==> config.mk <==
export PLATFORM = ihp-sg13g2
export DESIGN_NAME = data_bridge_fifo_flat
export DESIGN_NICKNAME = d
export VERILOG_FILES = /design/src/rtl/data_bridge_fifo_if.sv /design/src/rtl/data_bridge_fifo.sv /design/src/flat_wrapper.sv
export SDC_FILE = /design/constraint.sdc
export NUM_CORES = 1
export LEC_CHECK = 0
export BUFFER_PORTS_ARGS = -buffer_cell sg13g2_buf_4
export CORE_UTILIZATION = 58
export CTS_CLUSTER_SIZE = 5
export DETAILED_ROUTE_END_ITERATION = 8
export PLACE_DENSITY = 0.85
export SLEW_MARGIN = 10
export SYNTH_ARGS = -nofsm -noshare
export SYNTH_HDL_FRONTEND = slang
export SYNTH_SLANG_ARGS = --single-unit
==> constraint.sdc <==
create_clock -name CLK2 -period 1.6 [get_ports CLK2]
set_input_delay 0.32 -clock CLK2 [delete_from_list [all_inputs] [get_ports CLK2]]
set_output_delay 0.32 -clock CLK2 [all_outputs]
set_load 0.03 [all_outputs]
==> src/rtl/data_bridge_fifo_if.sv <==
// -----------------------------------------------------------------------------
// data_bridge_fifo_if
//
// Purpose: bundles the DV/DL side signals of data_bridge_fifo so the bridge and
// its producer/consumer can be wired with a single port.
//
// Parameters:
//   WIDTH  bus width in bits (1..32)
//   DEPTH  FIFO entries (power of two, >= 2); sets the Count width
//
// Signals (direction seen from the bridge, i.e. the slave modport):
//   DataOut  in   push strobe, queues DV
//   DV       in   ALU Operand2 data to send
//   Take     in   DL consumer accepts the head entry
//   DL_out   out  DL drive value, all-ones when nothing is valid
//   DLValid  out  head entry valid on DL_out
//   Full     out  Count == DEPTH
//   Count    out  occupancy
//   Ovf      out  sticky overflow flag
//   ClrOvf   in   synchronous clear of Ovf
//   DataIn   in   capture strobe, DL -> DV direction
//   DL_in    in   sampled DL bus
//   DVCap    out  captured DL value
// -----------------------------------------------------------------------------
interface data_bridge_fifo_if #(
    parameter int WIDTH = 8,
    parameter int DEPTH = 4
);
    localparam int CW = $clog2(DEPTH) + 1;

    logic             DataOut;
    logic [WIDTH-1:0] DV;
    logic             Take;
    logic [WIDTH-1:0] DL_out;
    logic             DLValid;
    logic             Full;
    logic [CW-1:0]    Count;
    logic             Ovf;
    logic             ClrOvf;
    logic             DataIn;
    logic [WIDTH-1:0] DL_in;
    logic [WIDTH-1:0] DVCap;

    // Producer/consumer side.
    modport master (
        output DataOut, DV, Take, ClrOvf, DataIn, DL_in,
        input  DL_out, DLValid, Full, Count, Ovf, DVCap
    );

    // Bridge side.
    modport slave (
        input  DataOut, DV, Take, ClrOvf, DataIn, DL_in,
        output DL_out, DLValid, Full, Count, Ovf, DVCap
    );
endinterface

==> src/rtl/data_bridge_fifo.sv <==
// -----------------------------------------------------------------------------
// data_bridge_fifo
//
// Purpose: buffered bidirectional bridge between the ALU operand bus (DV) and
// the precharged internal databus (DL). Outgoing DV values are queued in a
// small circular FIFO and presented on DL_out with precharge semantics
// (all-ones when idle, head entry when valid). A capture register latches
// DL_in back toward the DV side.
//
// Parameters:
//   WIDTH  bus width in bits (1..32)
//   DEPTH  FIFO entries; must be a power of two and at least 2
//
// Ports:
//   CLK2    in  sole clock, rising edge
//   nRESET  in  asynchronous active-low reset
//   bus     data_bridge_fifo_if.slave (DataOut, DV, Take, DL_out, DLValid,
//           Full, Count, Ovf, ClrOvf, DataIn, DL_in, DVCap)
//
// Build option:
//   DATABRIDGE_BYPASS_EN  when defined, an empty queue forwards DV straight to
//                         DL_out while DataOut is high (legacy bridge timing);
//                         with Take also high the word is consumed directly
//                         and never queued. Undefined: DL_out is always
//                         driven from registered state, 1-cycle latency.
// -----------------------------------------------------------------------------
module data_bridge_fifo #(
    parameter int WIDTH = 8,
    parameter int DEPTH = 4
) (
    input logic                CLK2,
    input logic                nRESET,
    data_bridge_fifo_if.slave  bus
);
    localparam int PW = $clog2(DEPTH);
    localparam int CW = PW + 1;
    localparam logic [CW-1:0] DEPTH_C = CW'(DEPTH);

    // Storage is deliberately not reset: an entry is only ever visible after
    // it has been written, so its power-up contents never reach DL_out.
    logic [WIDTH-1:0] mem [DEPTH];

    logic [PW-1:0]    wr_ptr;
    logic [PW-1:0]    rd_ptr;
    logic [CW-1:0]    count;
    logic             ovf;
    logic [WIDTH-1:0] dv_cap;

    logic empty;
    logic full;
    logic byp_hit;
    logic byp_take;
    logic push;
    logic pop;
    logic drop;

    // -------------------------------------------------------------------------
    // Handshake decode
    // -------------------------------------------------------------------------
    always_comb begin
        empty = (count == '0);
        // Full comes from the registered count, so a push in the same cycle
        // as a pop from a full queue is still dropped.
        full  = (count == DEPTH_C);
`ifdef DATABRIDGE_BYPASS_EN
        byp_hit = empty && bus.DataOut;
`else
        byp_hit = 1'b0;
`endif
        // A bypassed word taken in the same cycle never enters the queue.
        byp_take = byp_hit && bus.Take;
        push     = bus.DataOut && !full && !byp_take;
        drop     = bus.DataOut && full;
        // Only real queue entries are popped; Take on an empty queue is a no-op.
        pop      = bus.Take && !empty;
    end

    // -------------------------------------------------------------------------
    // FIFO storage
    // -------------------------------------------------------------------------
    always_ff @(posedge CLK2) begin
        if (push) begin
            mem[wr_ptr] <= bus.DV;
        end
    end

    // -------------------------------------------------------------------------
    // Pointers and occupancy (pointers wrap naturally, DEPTH is a power of 2)
    // -------------------------------------------------------------------------
    always_ff @(posedge CLK2 or negedge nRESET) begin
        if (!nRESET) begin
            wr_ptr <= '0;
            rd_ptr <= '0;
            count  <= '0;
        end else begin
            if (push) begin
                wr_ptr <= wr_ptr + PW'(1);
            end
            if (pop) begin
                rd_ptr <= rd_ptr + PW'(1);
            end
            case ({push, pop})
                2'b10:   count <= count + CW'(1);
                2'b01:   count <= count - CW'(1);
                default: count <= count;
            endcase
        end
    end

    // -------------------------------------------------------------------------
    // Sticky overflow: a dropped push wins over a simultaneous clear
    // -------------------------------------------------------------------------
    always_ff @(posedge CLK2 or negedge nRESET) begin
        if (!nRESET) begin
            ovf <= 1'b0;
        end else if (drop) begin
            ovf <= 1'b1;
        end else if (bus.ClrOvf) begin
            ovf <= 1'b0;
        end
    end

    // -------------------------------------------------------------------------
    // DL -> DV capture, independent of the FIFO
    // -------------------------------------------------------------------------
    always_ff @(posedge CLK2 or negedge nRESET) begin
        if (!nRESET) begin
            dv_cap <= '1;
        end else if (bus.DataIn) begin
            dv_cap <= bus.DL_in;
        end
    end

    // -------------------------------------------------------------------------
    // Outputs; DL_out idles at all-ones to match the precharged bus level
    // -------------------------------------------------------------------------
    always_comb begin
        if (!empty) begin
            bus.DL_out = mem[rd_ptr];
        end else if (byp_hit) begin
            bus.DL_out = bus.DV;
        end else begin
            bus.DL_out = '1;
        end
        bus.DLValid = !empty || byp_hit;
        bus.Full    = full;
        bus.Count   = count;
        bus.Ovf     = ovf;
        bus.DVCap   = dv_cap;
    end

endmodule

==> src/flat_wrapper.sv <==
// flat-port wrapper written by rule: the top's interface ports become plain ports
module data_bridge_fifo_flat 
#(
    parameter int WIDTH = 8,
    parameter int DEPTH = 4
)
  (CLK2, nRESET, bus_DataOut, bus_DV, bus_Take, bus_ClrOvf, bus_DataIn, bus_DL_in, bus_DL_out, bus_DLValid, bus_Full, bus_Count, bus_Ovf, bus_DVCap);
  data_bridge_fifo_if #(.WIDTH(WIDTH), .DEPTH(DEPTH)) bus_i ();
  input logic CLK2;
  input logic nRESET;
  input wire logic [$bits(bus_i.DataOut)-1:0] bus_DataOut;
  input wire logic [$bits(bus_i.DV)-1:0] bus_DV;
  input wire logic [$bits(bus_i.Take)-1:0] bus_Take;
  input wire logic [$bits(bus_i.ClrOvf)-1:0] bus_ClrOvf;
  input wire logic [$bits(bus_i.DataIn)-1:0] bus_DataIn;
  input wire logic [$bits(bus_i.DL_in)-1:0] bus_DL_in;
  output wire logic [$bits(bus_i.DL_out)-1:0] bus_DL_out;
  output wire logic [$bits(bus_i.DLValid)-1:0] bus_DLValid;
  output wire logic [$bits(bus_i.Full)-1:0] bus_Full;
  output wire logic [$bits(bus_i.Count)-1:0] bus_Count;
  output wire logic [$bits(bus_i.Ovf)-1:0] bus_Ovf;
  output wire logic [$bits(bus_i.DVCap)-1:0] bus_DVCap;
  assign bus_i.DataOut = bus_DataOut;
  assign bus_i.DV = bus_DV;
  assign bus_i.Take = bus_Take;
  assign bus_i.ClrOvf = bus_ClrOvf;
  assign bus_i.DataIn = bus_DataIn;
  assign bus_i.DL_in = bus_DL_in;
  assign bus_DL_out = bus_i.DL_out;
  assign bus_DLValid = bus_i.DLValid;
  assign bus_Full = bus_i.Full;
  assign bus_Count = bus_i.Count;
  assign bus_Ovf = bus_i.Ovf;
  assign bus_DVCap = bus_i.DVCap;
  data_bridge_fifo #(.WIDTH(WIDTH), .DEPTH(DEPTH)) u_core (.CLK2(CLK2), .nRESET(nRESET), .bus(bus_i));
endmodule
==> results.cfg, run 1 <==
[power_and_ir_drop]
leakage_nw = 133
powerDensity_nw_per_um2 = 919
ir_drop_mv = 11.0

[placement]
io_buffers = 43
globalplace.congestion = 0.467
placed_cells = 250
hpwl_um = 5100
post-place-ws_ns = 0.299

[synth]
synthFlopType = dfrbpq_1
synth_top_area_share_pct = 58.0
syn_area_per_cell_um2 = 23.6
synth_commonest_cells = 48 x dfrbpq_1, 34 x mux2_1, 13 x inv_1
synth_area_leaders = dfrbpq_1 58%, mux2_1 15%, mux4_1 7.5%, a21oi_1 2.5%, nor2_1 1.8%
syn-cell-area_um2 = 4060
ys_ff_latch = 48
yosysTopAreaCell = dfrbpq_1
ys_types = 28
yosysMostFrequentCell = dfrbpq_1
syn_inst = 172
yosys_warnings = 1
yosysSeqAreaShare_pct = 58.0

[global_route]
grt_pass1_wl_um = 10300
grt_overflow_total = 0
grt_pass1_vias = 1570
antenna_found_initial = 0
grt_usage_pct = 6.77
grt_start_max_net_pins = 9

[floorplanning]
die_w_um = 119
initial_core_util_pct = 61.5
num_rows = 21
core_area_um2 = 6590
tap_cells = 0
io_pins = 44
dieArea_um2 = 14100
die_h_um = 119

[sta]
finClkSkew_ns = 0.00478
hold_slack_ns = 0.238
timing.fmax_ghz = 0.663
timing.final.crit_share_pct = 94.3
drv_fanout = 0
fin_crit_ns = 1.51
setup_viol = 0
finalSetupTns_ns = 0
worst_slack_ns = 0.0915
slew_headroom_pct = 79.8
worst_pin_slew_ns = 0.507
final_hold_viol_count = 0
slew_violations = 0
rsz0062_at_grt = no

[final_layout]
multi_input_area_um2 = 1500
nNetsFinal = 283
fin_cells = 259
layout-drive-gt1-share_pct = 23.9
utilization_pct = 76.1
diodes = 0
area_delta_synth_final_pct = 23.6
ff_latch_area_um2 = 2350
fillers = 275

[clocking]
hold_buffers = 0
clk_pin_slew_ns = 0.04
clock_path_buffers = 2
htreeDepth = 3
cts_resized = 0
clock-root-buffer = buf_4
postCtsSetupBuffers = 0
cts_sinks = 48
cts_made_buffers = 9
tritoncts = done
clkLatencyLatePin_ns = 0.22

[worst_setup_path]
path_class = flop to primary output
r2r-start = u_core.bus.Count[0]
cp_max_fo = 8
arrival_ns = 1.19
critPathRequiredTime_ns = 1.28
reg2reg_depth = 4
r2r_slack_ns = 0.42
cp-end-kind = primary output
cp-start-kind = flop
r2r-end = u_core.mem[0][1]

[detailed_routing]
viasPerCell = 5.48
num_vias = 1419
drt_wl_total_um = 6460
drc = 0
drtIter0Drc = 57
detail_route.wl_per_cell_um = 24.9
drtAntennaViolNets = 0
first_pass_iters = 4

[flow_run]
drv_cap = 0

[worst_hold_path]
hp-class = primary input to flop
holdPathEnd = u_core.bus.DVCap[4]
min-delay-start = bus_DL_in[4]
whs_path_depth = 2

[status]
outcome = finished, final reports clean
==> through the flow <==
| stage | total power (W) | instance area (µm²) |
|---|---|---|
| after floorplan | 0.00368 | 4280 |
| after global routing | 0.00483 | 5010 |
| after global placement | 0.00416 | 4880 |
| final | 0.00461 | 5010 |
| after CTS | 0.00465 | 5010 |
| after detailed placement | 0.00420 | 4880 |
==> power by group <==
group,internal [W],switching (W)
clock network,0.000207,0.000239
logic,0.000941,0.000689
registers,0.00230,0.000227
total,0.00345,0.00116
==> worst max path at each step <==
stage	from	to	slack, ns	cells after the start
final	u_core.rd_ptr[0]	bus_DL_out[6]	0.09	4
after global routing	u_core.rd_ptr[0]	bus_DL_out[6]	0.01	4
after CTS	u_core.rd_ptr[0]	bus_DL_out[7]	0.07	4
after detailed placement	bus_DataOut	u_core.mem[0][7]	0.30	4
after global placement	bus_DataOut	u_core.mem[0][4]	0.32	4
after floorplan	u_core.bus.Count[0]	u_core.mem[1][0]	0.43	6
==> state kept, by name, indices dropped and copies added (netlist names) <==
register,count
u_core.mem,32
u_core.bus.DVCap,8
u_core.bus.Count,3
u_core.rd_ptr,2
u_core.wr_ptr,2
u_core.bus.Ovf,1
==> placed cells by master (no fill, tap or decap), types with 8 or more instances in the layout <==
cell      synthesis  routed
buf_4             0      53
dfrbpq_1         48      48
mux2_1           34      34
tiehi             1      32
inv_1            13      13
a21oi_1          11      11
nor2_1           10      10
buf_1             2       9
mux4_1            8       8
or2_1             8       8
==> final cells by class <==
class	count	share of cell area, %
repair buffers	55	14.4
inverters	14	1.63
flip-flops and latches	48	46.9
clock buffers	9	2.61
tie cells	32	4.63
multi-input cells	101	29.8
==> metal layers <==
layer	global-route usage, %	wire length, µm	share of wire, %
Metal2	16.6	3520	55
Metal3	11.1	2870	44
Metal4	0	64	0.99
Metal5	0	0	0
==> critical path, stage by stage (launching register included) <==
cell	delay, ns
dfrbpq_1	0.24
buf_2	0.23
mux4_1	0.29
or2_1	0.11
buf_4	0.09
==> kinds of logic after synthesis <==
group	share of synthesized area, %
mux	22.7
xor+xnor	1.43
buf+inv	4.97
simple gates	8.99
compound gates	3.71
flops	58.0
other cells	0.179
(Power assumes the default switching activity.)
==> inputs of run 2 (changes only) <==
clock period = 1.75 ns   (was 1.6 ns; I/O delays follow)
==> results.cfg, run 2 (synthesis gave the netlist of run 1 again) <==
[clocking]
clock-root-buffer = buf_4
htreeDepth = 3
postCtsSetupBuffers = 0
cts_sinks = 48
clk_pin_slew_ns = 0.05
tritoncts = done
cts_made_buffers = 9
clkLatencyLatePin_ns = 0.23
hold_buffers = 0
cts_resized = 0
clock_path_buffers = 2

[sta]
timing.fmax_ghz = 0.658
final_hold_viol_count = 0
setup_viol = 0
slew_headroom_pct = 81.1
finalSetupTns_ns = 0
fin_crit_ns = 1.52
timing.final.crit_share_pct = 86.9
rsz0062_at_grt = no
finClkSkew_ns = 0.00312
slew_violations = 0
drv_fanout = 0
worst_pin_slew_ns = 0.474
hold_slack_ns = 0.258

[worst_setup_path]
reg2reg_depth = 6
critPathRequiredTime_ns = 1.40
arrival_ns = 1.17
cp_max_fo = 8
cp-end-kind = primary output
cp-start-kind = flop
path_class = flop to primary output

[placement]
hpwl_um = 4740
io_buffers = 43
placed_cells = 251
globalplace.congestion = 0.467

[detailed_routing]
first_pass_iters = 4
drtAntennaViolNets = 0
detail_route.wl_per_cell_um = 24.0
drc = 0
viasPerCell = 5.48
drt_wl_total_um = 6240
drtIter0Drc = 113
num_vias = 1424

[floorplanning]
dieArea_um2 = 14100
num_rows = 21
io_pins = 44
initial_core_util_pct = 61.5
core_area_um2 = 6590
die_h_um = 119
tap_cells = 0
die_w_um = 119

[global_route]
antenna_found_initial = 0
grt_start_max_net_pins = 9
grt_overflow_total = 0
grt_usage_pct = 6.53
grt_pass1_vias = 1527
grt_pass1_wl_um = 9960

[final_layout]
diodes = 0
final_cell_mix = 52 x buf_4, 48 x dfrbpq_1, 34 x mux2_1
top_register = u_core.mem
nNetsFinal = 284
area_delta_synth_final_pct = 23.6
fin_cells = 260
largest_reg_flops = 32
layout_commonest_cell = buf_4
layout-drive-gt1-share_pct = 23.1

[worst_hold_path]
whs_path_depth = 2
hp-class = primary input to flop

[power_and_ir_drop]
leakage_nw = 135
ir_drop_mv = 7.33
powerDensity_nw_per_um2 = 838

[flow_run]
drv_cap = 0

[status]
outcome = finished, final reports clean
==> run 2: path summary, 6_finish.rpt <==
path | slack [ns] | end | startpoint
worst max-delay path | 0.23 | bus_DL_out[6] | u_core.rd_ptr[0]
worst min-delay path | 0.26 | u_core.bus.DVCap[1] | bus_DL_in[1]
worst max register to register | 0.43 | u_core.mem[3][7] | u_core.bus.Count[1]
worst min register to register | 0.31 | u_core.bus.DVCap[3] | u_core.bus.DVCap[3]
max in group asynchronous | 1.16 | u_core.bus.DVCap[6] | nRESET
min in group asynchronous | 0.31 | u_core.bus.Ovf | nRESET
==> run 2: layout make-up <==
type	count	area, µm²
multi-input cells	101	1500
flip-flops and latches	48	2350
fillers	268	1580
tie cells	32	232
repair buffers	56	720
inverters	14	81.6
clock buffers	9	131
==> run 2: stage by stage <==
| stage | setup WS [ns] | total power, W | util [%] | instance area [µm²] |
|---|---|---|---|---|
| finish | 0.229 | 0.00420 | 76.0 | 5010 |
| CTS | 0.209 | 0.00424 | 76.0 | 5010 |
| global placement | 0.479 | 0.00381 | 74.0 | 4880 |
| floorplan | 0.579 | 0.00337 | - | 4280 |
| detailed placement | 0.441 | 0.00383 | 74.0 | 4880 |
| global route | 0.151 | 0.00440 | 76.0 | 5010 |
==> run 2: worst max-delay path, stage by stage (launching register included) <==
cell and delay, ns:
dfrbpq_1 0.24, buf_2 0.22, mux4_1 0.28, or2_1 0.11, buf_4 0.09
==> run 2: metal layers <==
metal / up-vias / wire length, µm / track usage (%)
Metal1: 787 / - / -
Metal2: 629 / 3460 / 17.1
Metal3: 8 / 2750 / 9.95
Metal4: 0 / 28 / 0
Metal5: - / 0 / 0
==> run 2: power breakdown <==
group	total, W	internal, W	switching, W
clock network	0.000416	0.000189	0.000227
logic	0.00148	0.000859	0.000621
registers	0.00231	0.00210	0.000202
total	0.00420	0.00315	0.00105
==> inputs of run 3 (changes only) <==
GPL_TIMING_DRIVEN = 0   (was default)
SLEW_MARGIN = 20   (was 10)
==> results.cfg, run 3 (synthesis gave the netlist of run 1 again) <==
[final_layout]
fillers = 262
area_delta_synth_final_pct = 25.5
utilization_pct = 77.2
nNetsFinal = 287
layout_commonest_cell = buf_4
postLayoutCellArea_um2 = 5090
largest_reg_flops = 32
final_cell_mix = 51 x buf_4, 48 x dfrbpq_1, 34 x mux2_1
layout-drive-gt1-share_pct = 25.1
top_register = u_core.mem
diodes = 0

[worst_setup_path]
cp_max_fo = 8
crit_start = u_core.bus.Count[0]
reg2reg_depth = 8
r2r-end = u_core.mem[1][0]
arrival_ns = 1.27
r2r_slack_ns = 0.34
cp-start-kind = flop
critPathRequiredTime_ns = 1.40
r2r-start = u_core.bus.Count[0]
path_class = flop to primary output
cp-endpoint = bus_DL_out[5]
cp-end-kind = primary output

[floorplanning]
die_h_um = 119
tap_cells = 0
core_area_um2 = 6590
initial_core_util_pct = 61.5
die_w_um = 119
num_rows = 21
dieArea_um2 = 14100
io_pins = 44

[sta]
timing.fmax_ghz = 0.617
final_hold_viol_count = 0
slew_headroom_pct = 82.5
rsz0062_at_grt = no
worst_pin_slew_ns = 0.438
setup_viol = 0
worst_slack_ns = 0.130
finalSetupTns_ns = 0
fin_crit_ns = 1.62
finClkSkew_ns = 0.00448
drv_fanout = 0
timing.final.crit_share_pct = 92.6
slew_violations = 0

[power_and_ir_drop]
leakage_nw = 134
ir_drop_mv = 6.50
powerDensity_nw_per_um2 = 845

[worst_hold_path]
whs_path_depth = 2
hp-class = primary input to flop

[global_route]
antenna_found_initial = 0
grt_start_max_net_pins = 9
grt_pass1_wl_um = 10700
grt_pass1_vias = 1582
grt_usage_pct = 7.03
grt_overflow_total = 0

[clocking]
cts_made_buffers = 9
postCtsSetupBuffers = 0
htreeDepth = 3
cts_sinks = 48
clock_path_buffers = 2
tritoncts = done
clkLatencyLatePin_ns = 0.23
clk_pin_slew_ns = 0.05
clock-root-buffer = buf_4

[detailed_routing]
num_vias = 1474
viasPerCell = 5.60
drtIter0Drc = 98
first_pass_iters = 4
detail_route.wl_per_cell_um = 25.3
drtAntennaViolNets = 0
metal2_length_um = 3700
routed-wl-metal3_um = 2840
wl_metal4_um = 105
drt_wl_total_um = 6650
drc = 0

[status]
outcome = finished, final reports clean

[placement]
hpwl_um = 4900
post-place-ws_ns = 0.251
globalplace.congestion = 0.466
place_area_um2 = 4960
io_buffers = 42

[flow_run]
drv_cap = 0
==> run 3: through the flow <==
stage / instances / total power (W) / hold WS [ns]
2_1_floorplan: 203 / 0.00337 / 0.280
3_3_place_gp: 245 / 0.00385 / 0.293
3_5_place_dp: 254 / 0.00392 / 0.293
4_1_cts: 263 / 0.00433 / 0.256
5_1_grt: 263 / 0.00450 / 0.241
6_report: 263 / 0.00430 / 0.265
==> run 3: how the worst min path moves through the flow <==
stage                        start             endpoint  slack (ns)
6_report              bus_DL_in[3]  u_core.bus.DVCap[3]        0.27
5_1_grt               bus_DL_in[1]  u_core.bus.DVCap[1]        0.24
4_1_cts               bus_DL_in[1]  u_core.bus.DVCap[1]        0.26
3_5_place_dp   u_core.bus.DVCap[1]  u_core.bus.DVCap[1]        0.29
3_3_place_gp   u_core.bus.DVCap[6]  u_core.bus.DVCap[6]        0.29
2_1_floorplan     u_core.wr_ptr[0]     u_core.wr_ptr[0]        0.28
==> run 3: power breakdown <==
part	total [W]	switching, W	internal, W
Clock	0.000415	0.000226	0.000189
Combinational	0.00162	0.000686	0.000929
Sequential	0.00227	0.000167	0.00210
==> run 3: final cells by class <==
class                           count  area (µm²)  area share (%)
Inverter                           14        81.6            1.60
Multi-Input combinational cell    101        1500            29.4
Tie cell                           32         232            4.56
Clock buffer                        9         131            2.57
Sequential cell                    48        2350            46.2
Buffer                              8         120            2.35
Timing Repair Buffer               51         679            13.3
==> run 3: metal layers <==
| layer | GRT usage (%) | part of all wire, % | vias to the layer above |
|---|---|---|---|
| Metal1 | - | - | 791 |
| Metal2 | 18.2 | 56 | 659 |
| Metal3 | 10.8 | 43 | 24 |
| Metal4 | 0 | 1.6 | 0 |
| Metal5 | 0 | 0 | - |
==> run 3: timing repair <==
action	4_1_cts	5_1_grt
endpoints found under the hold margin	0	0
hold buffers	0	0
endpoints found under the setup margin	1	7
resized for setup	1	1
==> run 3: critical path, stage by stage (launching register included) <==
cell and delay [ns]:
dfrbpq_1 0.22, buf_16 0.09, buf_1 0.14, nor3_2 0.20, buf_2 0.18, or2_1 0.11
buf_4 0.11
